$ cat src/rtl/v_ex_stage.sv
// Execute stage of the RV32I pipeline: operand select/forwarding, ALU, branch/jump resolution
// and the EX/MEM output register behind a valid/ready handshake.

// 32-bit ALU; C and V are meaningful only for ADD/SUB and read 0 otherwise.
module v_ex_alu #(
  parameter int unsigned XLEN = 32
) (
  input  logic [3:0]      op_i,
  input  logic [XLEN-1:0] a_i,
  input  logic [XLEN-1:0] b_i,
  output logic [XLEN-1:0] result_c,
  output logic [3:0]      flags_c
);

  localparam int unsigned SHW = 5;
  localparam int unsigned XW  = XLEN + 1;

  localparam logic [3:0] ALU_ADD  = 4'd0;
  localparam logic [3:0] ALU_SUB  = 4'd1;
  localparam logic [3:0] ALU_SLL  = 4'd2;
  localparam logic [3:0] ALU_SLT  = 4'd3;
  localparam logic [3:0] ALU_SLTU = 4'd4;
  localparam logic [3:0] ALU_XOR  = 4'd5;
  localparam logic [3:0] ALU_SRL  = 4'd6;
  localparam logic [3:0] ALU_SRA  = 4'd7;
  localparam logic [3:0] ALU_OR   = 4'd8;
  localparam logic [3:0] ALU_AND  = 4'd9;
  localparam logic [3:0] ALU_PASS = 4'd10;

  logic [XLEN:0]    add_w;
  logic [XLEN:0]    sub_w;
  logic [SHW-1:0]   shamt;
  logic             carry;
  logic             ovf;

  assign shamt = b_i[SHW-1:0];
  assign add_w = {1'b0, a_i} + {1'b0, b_i};
  // Subtract as a + ~b + 1 so C is the "no borrow" carry (C=1 when a >= b unsigned).
  assign sub_w = {1'b0, a_i} + {1'b0, ~b_i} + XW'(1);

  always_comb begin
    result_c = '0;
    carry    = 1'b0;
    ovf      = 1'b0;
    case (op_i)
      ALU_ADD: begin
        result_c = add_w[XLEN-1:0];
        carry    = add_w[XLEN];
        ovf      = (a_i[XLEN-1] == b_i[XLEN-1]) && (add_w[XLEN-1] != a_i[XLEN-1]);
      end
      ALU_SUB: begin
        result_c = sub_w[XLEN-1:0];
        carry    = sub_w[XLEN];
        ovf      = (a_i[XLEN-1] != b_i[XLEN-1]) && (sub_w[XLEN-1] != a_i[XLEN-1]);
      end
      ALU_SLL:  result_c = a_i << shamt;
      ALU_SLT:  result_c = XLEN'($signed(a_i) < $signed(b_i));
      ALU_SLTU: result_c = XLEN'(a_i < b_i);
      ALU_XOR:  result_c = a_i ^ b_i;
      ALU_SRL:  result_c = a_i >> shamt;
      ALU_SRA:  result_c = XLEN'($signed(a_i) >>> shamt);
      ALU_OR:   result_c = a_i | b_i;
      ALU_AND:  result_c = a_i & b_i;
      ALU_PASS: result_c = b_i;
      default:  result_c = '0;
    endcase
    flags_c = {(result_c == '0), result_c[XLEN-1], carry, ovf};
  end

endmodule

module v_ex_stage #(
  parameter int unsigned XLEN       = 32,
  parameter int unsigned REG_ADDR_W = 5
) (
  input  logic                  clk,
  input  logic                  rst_n,
  input  logic                  flush,
  input  logic                  in_valid,
  output logic                  in_ready,
  input  logic [XLEN-1:0]       in_pc,
  input  logic [XLEN-1:0]       in_rs1_data,
  input  logic [XLEN-1:0]       in_rs2_data,
  input  logic [XLEN-1:0]       in_imm,
  input  logic [3:0]            in_alu_op,
  input  logic                  in_a_sel,
  input  logic                  in_b_sel,
  input  logic [1:0]            in_fwd_a,
  input  logic [1:0]            in_fwd_b,
  input  logic [XLEN-1:0]       fwd_exmem,
  input  logic [XLEN-1:0]       fwd_memwb,
  input  logic                  in_br,
  input  logic [2:0]            in_br_f3,
  input  logic                  in_jump,
  input  logic                  in_jalr,
  input  logic [REG_ADDR_W-1:0] in_rd,
  input  logic                  in_reg_we,
  input  logic                  in_mem_rd,
  input  logic                  in_mem_wr,
  output logic                  out_valid,
  input  logic                  out_ready,
  output logic [XLEN-1:0]       out_result,
  output logic [3:0]            out_flags,
  output logic [XLEN-1:0]       out_store,
  output logic [REG_ADDR_W-1:0] out_rd,
  output logic                  out_reg_we,
  output logic                  out_mem_rd,
  output logic                  out_mem_wr,
  output logic                  out_redirect,
  output logic [XLEN-1:0]       out_target
);

  localparam logic [3:0] ALU_SUB = 4'd1;

  logic [XLEN-1:0] rs1_fwd;
  logic [XLEN-1:0] rs2_fwd;
  logic [XLEN-1:0] alu_a;
  logic [XLEN-1:0] alu_b;
  logic [3:0]      alu_op;
  logic [XLEN-1:0] alu_res;
  logic [3:0]      alu_flags;
  logic            br_taken;
  logic            redirect;
  logic [XLEN-1:0] target;
  logic [XLEN-1:0] result;
  logic            accept;

  logic                  valid_q,    valid_d;
  logic                  redirect_q, redirect_d;
  logic [XLEN-1:0]       result_q,   result_d;
  logic [3:0]            flags_q,    flags_d;
  logic [XLEN-1:0]       store_q,    store_d;
  logic [REG_ADDR_W-1:0] rd_q,       rd_d;
  logic                  reg_we_q,   reg_we_d;
  logic                  mem_rd_q,   mem_rd_d;
  logic                  mem_wr_q,   mem_wr_d;
  logic [XLEN-1:0]       target_q,   target_d;

  // Forwarding muxes; code 11 falls back to the register file.
  always_comb begin
    case (in_fwd_a)
      2'b01:   rs1_fwd = fwd_exmem;
      2'b10:   rs1_fwd = fwd_memwb;
      default: rs1_fwd = in_rs1_data;
    endcase
    case (in_fwd_b)
      2'b01:   rs2_fwd = fwd_exmem;
      2'b10:   rs2_fwd = fwd_memwb;
      default: rs2_fwd = in_rs2_data;
    endcase
  end

  // Branches always compare rs1 against rs2 with a subtract, whatever the decode said.
  always_comb begin
    if (in_br) begin
      alu_op = ALU_SUB;
      alu_a  = rs1_fwd;
      alu_b  = rs2_fwd;
    end else begin
      alu_op = in_alu_op;
      alu_a  = in_a_sel ? in_pc  : rs1_fwd;
      alu_b  = in_b_sel ? in_imm : rs2_fwd;
    end
  end

  v_ex_alu #(.XLEN(XLEN)) u_alu (
    .op_i     (alu_op),
    .a_i      (alu_a),
    .b_i      (alu_b),
    .result_c (alu_res),
    .flags_c  (alu_flags)
  );

  // Branch condition from {Z,N,C,V}.
  always_comb begin
    case (in_br_f3)
      3'b000:  br_taken = alu_flags[3];
      3'b001:  br_taken = !alu_flags[3];
      3'b100:  br_taken = alu_flags[2] ^ alu_flags[0];
      3'b101:  br_taken = !(alu_flags[2] ^ alu_flags[0]);
      3'b110:  br_taken = !alu_flags[1];
      3'b111:  br_taken = alu_flags[1];
      default: br_taken = 1'b0;
    endcase
  end

  assign redirect = in_jump | (in_br & br_taken);
  assign target   = in_jalr ? ((rs1_fwd + in_imm) & ~XLEN'(1)) : (in_pc + in_imm);
  assign result   = in_jump ? (in_pc + XLEN'(4)) : alu_res;

  assign in_ready = !valid_q | out_ready;
  assign accept   = in_valid & in_ready & !flush;

  // EX/MEM next state: flush beats accept, accept beats drain, otherwise hold.
  always_comb begin
    valid_d    = valid_q;
    redirect_d = redirect_q;
    result_d   = result_q;
    flags_d    = flags_q;
    store_d    = store_q;
    rd_d       = rd_q;
    reg_we_d   = reg_we_q;
    mem_rd_d   = mem_rd_q;
    mem_wr_d   = mem_wr_q;
    target_d   = target_q;
    if (flush) begin
      valid_d    = 1'b0;
      redirect_d = 1'b0;
    end else if (accept) begin
      valid_d    = 1'b1;
      redirect_d = redirect;
      result_d   = result;
      flags_d    = alu_flags;
      store_d    = rs2_fwd;
      rd_d       = in_rd;
      reg_we_d   = in_reg_we & (in_rd != '0);
      mem_rd_d   = in_mem_rd;
      mem_wr_d   = in_mem_wr;
      target_d   = target;
    end else if (out_ready) begin
      valid_d = 1'b0;
    end
  end

  always_ff @(posedge clk or negedge rst_n) begin
    if (!rst_n) begin
      valid_q    <= 1'b0;
      redirect_q <= 1'b0;
      result_q   <= '0;
      flags_q    <= '0;
      store_q    <= '0;
      rd_q       <= '0;
      reg_we_q   <= 1'b0;
      mem_rd_q   <= 1'b0;
      mem_wr_q   <= 1'b0;
      target_q   <= '0;
    end else begin
      valid_q    <= valid_d;
      redirect_q <= redirect_d;
      result_q   <= result_d;
      flags_q    <= flags_d;
      store_q    <= store_d;
      rd_q       <= rd_d;
      reg_we_q   <= reg_we_d;
      mem_rd_q   <= mem_rd_d;
      mem_wr_q   <= mem_wr_d;
      target_q   <= target_d;
    end
  end

  assign out_valid    = valid_q;
  assign out_redirect = redirect_q;
  assign out_result   = result_q;
  assign out_flags    = flags_q;
  assign out_store    = store_q;
  assign out_rd       = rd_q;
  assign out_reg_we   = reg_we_q;
  assign out_mem_rd   = mem_rd_q;
  assign out_mem_wr   = mem_wr_q;
  assign out_target   = target_q;

endmodule

$ cat config.mk
export PLATFORM = ihp-sg13g2
export DESIGN_NAME = v_ex_stage
export DESIGN_NICKNAME = d
export VERILOG_FILES = /design/src/rtl/v_ex_stage.sv
export SDC_FILE = /design/constraint.sdc
export NUM_CORES = 1
export LEC_CHECK = 0
export BUFFER_PORTS_ARGS = -buffer_cell sg13g2_buf_2
export CELL_PAD_IN_SITES_DETAIL_PLACEMENT = 0
export CELL_PAD_IN_SITES_GLOBAL_PLACEMENT = 2
export CORE_ASPECT_RATIO = 0.9
export CORE_MARGIN = 20
export CORE_UTILIZATION = 40
export CTS_BUF_LIST = sg13g2_buf_16
export DETAILED_ROUTE_END_ITERATION = 6
export GPL_TIMING_DRIVEN = 0
export PLACE_DENSITY_LB_ADDON = 0.1
export SYNTH_ARGS = -nofsm -noshare
export SYNTH_HDL_FRONTEND = slang
export SYNTH_SLANG_ARGS = --single-unit
$ cat constraint.sdc
create_clock -name clk -period 7.7 [get_ports clk]
set_input_delay 0.77 -clock clk [delete_from_list [all_inputs] [get_ports clk]]
set_output_delay 0.77 -clock clk [all_outputs]
set_load 0.02 [all_outputs]
==> results.sh, run 1 <==
export IMPL_outcome="finished, violations left"
export IMPL_violations="fanout limit"
export IMPL_hpwlAfterDp_mm=133
export IMPL_grt_pass1_vias=24700
export IMPL_worst_slack_ns=0.361
export IMPL_syn_inst=3141
export IMPL_power_density_nw_per_um2=77.1
export IMPL_holdWs_ns=0.278
export IMPL_wire_per_inst_um=42.0
export IMPL_die_width_um=360
export IMPL_synth_area_per_cell_um2=11.8
export IMPL_max_stage_delay_ns=0.41
export IMPL_cp_max_fo=8
export IMPL_antenna_found_initial=2
export IMPL_place_gp_congestion=0.622
export IMPL_cts_hold_buffers_added=0
export IMPL_route_detailed_drc=0
export IMPL_die_area_um2=118000
export IMPL_numCtsBuffers=17
export IMPL_layout_area_seq_um2=5390
export IMPL_core_um2=90800
export IMPL_reg2reg_depth=10
export IMPL_grt_max_degree=17
export IMPL_n_fill_cell=5955
export IMPL_clk_latency_ns=0.24
export IMPL_synth_net_count=3362
export IMPL_numPortBuffers=261
export IMPL_critPathCaptureType="register"
export IMPL_yosys_area_top_type_share=0.157
export IMPL_pwr_share_clk=0.158
export IMPL_hold_class="register to register"
export IMPL_dp_slack_ns=-0.293
export IMPL_place_inst=3618
export IMPL_final_cells=3641
export IMPL_fin_nets=3862
export IMPL_vias=26300
export IMPL_n_tap_cell=0
export IMPL_internal_power_mw=1.91
export IMPL_vias_per_cell=7.21
export IMPL_max_freq_ghz=0.136
export IMPL_postPlaceCellArea_um2=40900
export IMPL_netlist_top_cells_area="mux2_1, dfrbpq_1, o21ai_1"
export IMPL_cp_required_ns=7.81
export IMPL_cts_sinks=110
export IMPL_worst_pin_slew_ns=0.667
export IMPL_cts_tree="built"
export IMPL_ys_ff_latch=110
export IMPL_final_max_slew_violation_count=0
export IMPL_cp_slowest_cell="nor4_1"
export IMPL_synth_distinct_cells=40
export IMPL_yosysWarnings=1
export IMPL_drtIter0Drc=2338
export IMPL_fin_crit_sh=0.953
export IMPL_clock_skew_ns=0.00977
export IMPL_combPwrFrac=0.539
export IMPL_synth_top_cell_by_area="mux2_1"
export IMPL_p_sw_mw=1.30
export IMPL_clockBufferDepth=2
export IMPL_ir_drop_mv=2.41
export IMPL_p_total_mw=3.22
export IMPL_synth_area_um2=37000
export IMPL_num_rows=75
export IMPL_cts_root_buf="buf_16"
export IMPL_ioPinCount=332
export IMPL_worstPathArrival_ns=7.45
export IMPL_hold_violations=0
export IMPL_grt_pass1_wl_mm=212
export IMPL_power_frac_seq=0.303
export IMPL_drv_cap=0
export IMPL_overflow=0
export IMPL_grtUsageTotal=0.164
export IMPL_fp_dieH_um=328
export IMPL_startpoint_type="primary input"
export IMPL_fin_crit_ns=7.34
export IMPL_hold_depth=2
export IMPL_antenna_cells=0
export IMPL_start_util=0.407
export IMPL_dr_pass1_iters=7
export IMPL_post_route_util=0.460
export IMPL_p_leak_nw=3210
export IMPL_drt_total_wl_mm=153
export IMPL_fanout_violations=1
export IMPL_clkSlewWorstSetupHoldPaths_ns=0.03
export IMPL_ant_nets=0
export IMPL_report_final_setup_viol=0
export IMPL_rsz0062_at_grt="false"
export IMPL_crit_type="primary input to register"
export IMPL_multi_input_area_um2=27500
export IMPL_sw_frac_of_total=0.404
export IMPL_drive_gt1_frac=0.121
export IMPL_design_area_um2=41700
export IMPL_relSlewSlack=0.734
export IMPL_syn2layout_area_growth_pct=12.9
export IMPL_htree_levels=4
export IMPL_setup_tns_ns=0
export IMPL_yosysSeqAreaShare=0.146
==> cells in the final DEF (no fill, tap or decap), drive strengths merged, types with 12 or more instances in the layout <==
| master | instances |
|---|---|
| mux4 | 14 |
| nor2 | 338 |
| xnor2 | 122 |
| dfrbpq | 110 |
| nor2b | 16 |
| nand2b | 70 |
| and3 | 16 |
| nand3 | 86 |
| mux2 | 321 |
| a21o | 75 |
| or2 | 31 |
| o21ai | 359 |
| a221oi | 94 |
| or3 | 12 |
| nor4 | 43 |
| a22oi | 68 |
| xor2 | 38 |
| nand2 | 346 |
| inv | 68 |
| and2 | 82 |
| nor3 | 99 |
| a21oi | 251 |
| nand4 | 26 |
| buf | 925 |
==> timing repair <==
action                                  in CTS  in global routing
setup buffers                                2                  2
endpoints found under the hold margin        0                  0
cloned                                       0                  0
endpoints found under the setup margin       1                  2
gates resized for setup                      0                  3
pin swaps                                    1                  2
==> layout make-up <==
cell class              count  share of cell area
multi-input cells        2538               0.658
plain buffers             427              0.0899
clock buffers              17              0.0185
flip-flops and latches    110               0.129
inverters                  66             0.00874
repair buffers            481              0.0952
clock inverters             2            0.000261
==> final timing paths <==
path | startpoint | end | slack [ns]
max in group asynchronous | rst_n | out_result[0] | 5.76
min in group asynchronous | rst_n | out_target[24] | 1.00
worst max-delay path | in_fwd_a[0] | out_redirect | 0.36
worst max register to register | out_valid | out_result[26] | 5.80
worst min-delay path | out_target[6] | out_target[6] | 0.28
worst min register to register | out_target[6] | out_target[6] | 0.28
==> power groups by stage <==
stage	Clock, mW	Sequential, mW	Combinational (mW)
after floorplan	0	1.04	1.03
after global placement	0	0.978	1.62
final	0.510	0.974	1.73
after CTS	0.511	0.973	1.69
after detailed placement	0	0.978	1.69
after global routing	0.533	0.982	1.85
==> cell usage after synthesis <==
library cell and n:
buf_16 2, xnor2_1 122, and4_1 11, nor2b_2 1
mux2_2 1, buf_2 75, a22oi_1 68, buf_1 304
buf_4 34, mux4_1 14, o21ai_1 359, and3_1 16
nor3_1 93, inv_1 65, nand3b_1 11, nand2b_2 1
dfrbpq_1 110, a21oi_1 239, and2_1 82, xor2_1 38
nor2b_1 15, or4_1 9, buf_8 12, nor2_2 4
nor2_1 334, nand2_1 344, inv_4 1, or3_1 12
nand2_2 2, a21o_1 75, nand3_1 86, nor4_1 37
nand4_1 26, or2_1 31, nor3_2 6, a21oi_2 12
nand2b_1 69, nor4_2 6, mux2_1 320, a221oi_1 94
==> flip-flops by register name (all words and copies together), names as in the netlist, 4 cells and up <==
| signal | cells |
|---|---|
| out_result | 32 |
| out_store | 32 |
| out_flags | 4 |
| out_target | 32 |
| out_rd | 5 |
==> logic make-up after synthesis <==
kind of cell    Yosys count  synth area share
compound gates          847             0.234
xor+xnor                160            0.0628
buf+inv                 493             0.111
flops                   110             0.146
mux                     335             0.172
simple gates           1196             0.274
==> critical path, delay by kind of cell <==
kind	cells	cell delay, ns
muxes	4	0.84
AOI/OAI and AO/OA	4	0.66
and+or+nand+nor	12	2.56
xor gates and xnor gates	1	0.14
buffers and inverters	14	2.46
==> layer usage <==
layer,share of wire,track usage,vias to the layer above,wire length (µm)
Metal1,-,-,12000,-
Metal2,0.44,0.372,12500,67400
Metal3,0.46,0.275,1542,70600
Metal4,0.081,0.0107,169,12400
Metal5,0.017,0.00588,-,2670
No activity file was read; power rests on OpenSTA's default activity.
==> run 2: changes to the inputs <==
Clock period 7.7 ns to 8.8 ns, I/O delays scaled along.
==> results.sh, run 2 (synthesis gave the netlist of run 1 again) <==
export IMPL_pwr_share_clk=0.159
export IMPL_hpwlAfterDp_mm=133
export IMPL_post_cts_resized=0
export IMPL_crit_type="primary input to register"
export IMPL_numCtsBuffers=17
export IMPL_fanout_violations=1
export IMPL_n_fill_cell=5957
export IMPL_power_density_nw_per_um2=67.6
export IMPL_startpoint_type="primary input"
export IMPL_cts_tree="built"
export IMPL_htree_levels=4
export IMPL_critPathCaptureType="register"
export IMPL_die_width_um=360
export IMPL_report_final_setup_viol=0
export IMPL_route_detailed_drc=0
export IMPL_core_um2=90800
export IMPL_numPortBuffers=261
export IMPL_cts_setup_buffers=0
export IMPL_cp_required_ns=8.91
export IMPL_hold_class="register to register"
export IMPL_dp_slack_ns=0.697
export IMPL_critical_path_buf_inv_count=15
export IMPL_max_freq_ghz=0.126
export IMPL_antenna_cells=0
export IMPL_drive_gt1_frac=0.120
export IMPL_r2r_end="out_result[26]"
export IMPL_worst_pin_slew_ns=0.670
export IMPL_fin_crit_sh=0.899
export IMPL_syn2layout_area_growth_pct=12.8
export IMPL_outcome="finished, violations left"
export IMPL_fin_crit_ns=7.91
export IMPL_worstPathArrival_ns=8.02
export IMPL_clk_latency_ns=0.24
export IMPL_ant_nets=0
export IMPL_cts_sinks=110
export IMPL_cpMostUsedCell="buf_1"
export IMPL_clockBufferDepth=2
export IMPL_start_util=0.407
export IMPL_grt_pass1_vias=24700
export IMPL_drt_total_wl_mm=153
export IMPL_cp_max_fo=8
export IMPL_min_delay_worst_endpoint="out_target[6]"
export IMPL_drtIter0Drc=2264
export IMPL_mostFrequentLayoutCell="buf_1"
export IMPL_overflow=0
export IMPL_place_gp_congestion=0.622
export IMPL_hold_start="out_target[6]"
export IMPL_drv_cap=0
export IMPL_hold_violations=0
export IMPL_grtUsageTotal=0.164
export IMPL_cts_hold_buffers_added=0
export IMPL_clock_skew_ns=0.00997
export IMPL_sw_frac_of_total=0.405
export IMPL_violations="fanout limit"
export IMPL_multi_input_area_um2=27500
export IMPL_critPathLaunch="in_fwd_a[0]"
export IMPL_layout_area_seq_um2=5390
export IMPL_relSlewSlack=0.733
export IMPL_p_sw_mw=1.14
export IMPL_cp_top_family="buffers and inverters"
export IMPL_hold_depth=2
export IMPL_combPwrFrac=0.539
export IMPL_internal_power_mw=1.67
export IMPL_fin_nets=3858
export IMPL_final_max_slew_violation_count=0
export IMPL_vias=26300
export IMPL_ioPinCount=332
export IMPL_final_cell_mix="buf_1, o21ai_1, nand2_1"
export IMPL_grt_max_degree=17
export IMPL_num_rows=75
export IMPL_p_leak_nw=3220
export IMPL_rsz0062_at_grt="false"
export IMPL_clkSlewWorstSetupHoldPaths_ns=0.03
export IMPL_power_frac_seq=0.302
export IMPL_n_tap_cell=0
export IMPL_fp_dieH_um=328
export IMPL_worst_slack_ns=0.889
export IMPL_grt_pass1_wl_mm=212
export IMPL_r2r_start="out_valid"
export IMPL_die_area_um2=118000
export IMPL_ir_drop_mv=2.11
export IMPL_cts_root_buf="buf_16"
export IMPL_dr_pass1_iters=5
export IMPL_wire_per_inst_um=42.1
export IMPL_reg2reg_depth=10
export IMPL_setup_tns_ns=0
export IMPL_max_stage_delay_ns=0.38
export IMPL_ff2ff_setup_slack_ns=6.89
export IMPL_vias_per_cell=7.24
export IMPL_cp_slowest_cell="a221oi_1"
export IMPL_antenna_found_initial=1
-- run 2: worst max-delay path by stage --
stage | end | slack [ns] | cells after the start
global placement | out_redirect | 2.48 | 29
CTS | out_redirect | 0.95 | 36
detailed placement | out_redirect | 0.70 | 36
finish | out_redirect | 0.89 | 36
global route | out_redirect | 0.47 | 36
floorplan | out_redirect | 4.20 | 32
-- run 2: worst register-to-register path: stages, from the launching register on --
cell	delay (ns)
dfrbpq_1	0.19
nand2b_1	0.13
nand2_1	0.10
or2_1	0.08
buf_1	0.07
buf_1	0.16
buf_1	0.31
buf_1	0.25
buf_1	0.32
nand2_1	0.11
o21ai_1	0.05
-- run 2: layer usage --
metal	vias up	routed length [µm]	GRT usage
Metal5	-	2110	0.00588
Metal4	142	11300	0.0111
Metal1	12000	-	-
Metal3	1536	71400	0.275
Metal2	12700	68400	0.372
-- run 2: per-stage QoR --
| stage | power, mW | instances | utilization | area [µm²] | hold WS (ns) |
|---|---|---|---|---|---|
| after floorplan | 1.81 | 3141 | - | 37000 | 0.322 |
| after global placement | 2.27 | 3402 | 0.433 | 39300 | 0.270 |
| after detailed placement | 2.33 | 3618 | 0.451 | 40900 | 0.275 |
| after CTS | 2.78 | 3637 | 0.459 | 41700 | 0.283 |
| after global routing | 2.94 | 3637 | 0.459 | 41700 | 0.294 |
| final | 2.82 | 3637 | 0.459 | 41700 | 0.278 |
-- run 2: final cells by class --
cell class                      count  share of cell area
Buffer                            427              0.0901
Clock buffer                       17              0.0185
Clock inverter                      2            0.000261
Inverter                           66             0.00875
Multi-Input combinational cell   2538               0.659
Sequential cell                   110               0.129
Timing Repair Buffer              477              0.0944
-- run 2: power groups by stage --
stage	sequential, mW	combinational [mW]	clock, mW
after detailed placement	0.856	1.48	0
final	0.852	1.52	0.447
after CTS	0.851	1.48	0.448
after global routing	0.859	1.62	0.466
after floorplan	0.910	0.897	0
after global placement	0.856	1.42	0
==> run 3: changes to the inputs <==
Settings changed: CORE_UTILIZATION 40 to 38.
==> results.sh, run 3 (synthesis gave the netlist of run 1 again) <==
export IMPL_ant_nets=0
export IMPL_grt_max_degree=17
export IMPL_syn2layout_area_growth_pct=12.8
export IMPL_vias=25900
export IMPL_critPathLaunch="in_fwd_a[0]"
export IMPL_numCtsBuffers=17
export IMPL_num_rows=77
export IMPL_drtIter0Drc=2238
export IMPL_clk_latency_ns=0.23
export IMPL_rsz0062_at_grt="false"
export IMPL_cts_setup_buffers=0
export IMPL_p_leak_nw=3520
export IMPL_clock_skew_ns=0.00913
export IMPL_ioPinCount=332
export IMPL_core_um2=95600
export IMPL_cts_sinks=110
export IMPL_hpwlAfterDp_mm=135
export IMPL_numPortBuffers=261
export IMPL_relSlewSlack=0.777
export IMPL_fin_crit_sh=0.879
export IMPL_hold_start="out_result[3]"
export IMPL_cp_top_family="buffers and inverters"
export IMPL_ir_drop_mv=3.73
export IMPL_final_cells=3637
export IMPL_route_detailed_drc=0
export IMPL_drt_total_wl_mm=155
export IMPL_max_stage_delay_ns=0.41
export IMPL_wire_per_inst_um=42.6
export IMPL_dr_pass1_iters=5
export IMPL_worst_pin_slew_ns=0.560
export IMPL_grt_pass1_vias=24800
export IMPL_die_area_um2=124000
export IMPL_die_width_um=369
export IMPL_place_gp_congestion=0.598
export IMPL_drive_gt1_frac=0.120
export IMPL_final_max_slew_violation_count=0
export IMPL_violations="fanout limit"
export IMPL_cp_required_ns=8.92
export IMPL_cts_hold_buffers_added=0
export IMPL_fanout_violations=1
export IMPL_outcome="finished, violations left"
export IMPL_start_util=0.387
export IMPL_r2r_start="out_valid"
export IMPL_n_fill_cell=6332
export IMPL_mostFrequentLayoutCell="buf_1"
export IMPL_cts_root_buf="buf_16"
export IMPL_setup_tns_ns=0
export IMPL_cts_tree="built"
export IMPL_startpoint_type="primary input"
export IMPL_hold_violations=0
export IMPL_vias_per_cell=7.12
export IMPL_antenna_cells=0
export IMPL_crit_type="primary input to register"
export IMPL_report_final_setup_viol=0
export IMPL_fp_dieH_um=336
export IMPL_fin_crit_ns=7.74
export IMPL_cp_slowest_cell="a221oi_1"
export IMPL_clkSlewWorstSetupHoldPaths_ns=0.03
export IMPL_worstPathArrival_ns=7.85
export IMPL_post_cts_resized=0
export IMPL_drv_cap=0
export IMPL_n_tap_cell=0
export IMPL_grt_pass1_wl_mm=214
export IMPL_cp_max_fo=8
export IMPL_grtUsageTotal=0.158
export IMPL_critPathCaptureType="register"
export IMPL_place_inst=3618
export IMPL_critical_path_buf_inv_count=15
export IMPL_fin_nets=3858
export IMPL_max_freq_ghz=0.129
export IMPL_cpMostUsedCell="buf_1"
export IMPL_power_density_nw_per_um2=68.1
export IMPL_clockBufferDepth=2
export IMPL_htree_levels=4
export IMPL_hold_class="register to register"
export IMPL_final_cell_mix="buf_1, o21ai_1, nand2_1"
export IMPL_overflow=0
export IMPL_antenna_found_initial=0
==> run 3: metrics by stage <==
step / worst slack (ns) / area [µm²] / hold slack, ns / total power [mW] / utilization
6_report: 1.06 / 41700 / 0.281 / 2.84 / 0.436
5_1_grt: 0.843 / 41700 / 0.293 / 2.97 / 0.436
4_1_cts: 1.28 / 41700 / 0.284 / 2.81 / 0.436
3_5_place_dp: 1.00 / 40900 / 0.276 / 2.35 / 0.428
3_3_place_gp: 2.78 / 39300 / 0.273 / 2.29 / 0.412
2_1_floorplan: 4.20 / 37000 / 0.322 / 1.81 / -
==> run 3: final timing paths <==
path / to / slack, ns / cells past startpoint
max in group asynchronous: out_store[7] / 6.69 / 6
worst min register to register: out_result[3] / 0.28 / 2
worst min-delay path: out_result[3] / 0.28 / 2
worst max-delay path: out_redirect / 1.06 / 36
min in group asynchronous: out_store[20] / 1.32 / 3
worst max register to register: out_flags[0] / 6.89 / 10
==> run 3: layer usage <==
| layer | GRT usage | part of all wire | wire length (µm) | vias up |
|---|---|---|---|---|
| Metal1 | - | - | - | 12000 |
| Metal5 | 0.00627 | 0.017 | 2580 | - |
| Metal4 | 0.00927 | 0.067 | 10400 | 127 |
| Metal3 | 0.259 | 0.45 | 70000 | 1372 |
| Metal2 | 0.369 | 0.47 | 72100 | 12400 |
==> run 3: power by group <==
part           switching (mW)  total [mW]  internal [mW]
sequential             0.0374       0.851          0.813
combinational           0.952        1.53          0.580
clock                   0.172       0.455          0.280
==> run 3: worst register-to-register path, stage by stage, from the launching register on <==
cell and delay [ns]:
dfrbpq_1 0.18, nand2b_1 0.11, nand2_1 0.09, or2_1 0.08, buf_1 0.07, buf_1 0.21, buf_1 0.31, buf_1 0.27
buf_1 0.28, nand2_1 0.11, o21ai_1 0.05
==> run 3: layout make-up <==
type / count / area (µm²) / area share
multi-input combinational: 2538 / 27500 / 0.659
sequential: 110 / 5390 / 0.129
timing repair buffer: 477 / 3940 / 0.0944
buffer: 427 / 3750 / 0.0901
clock buffer: 17 / 771 / 0.0185
inverter: 66 / 365 / 0.00875
clock inverter: 2 / 10.9 / 0.000261
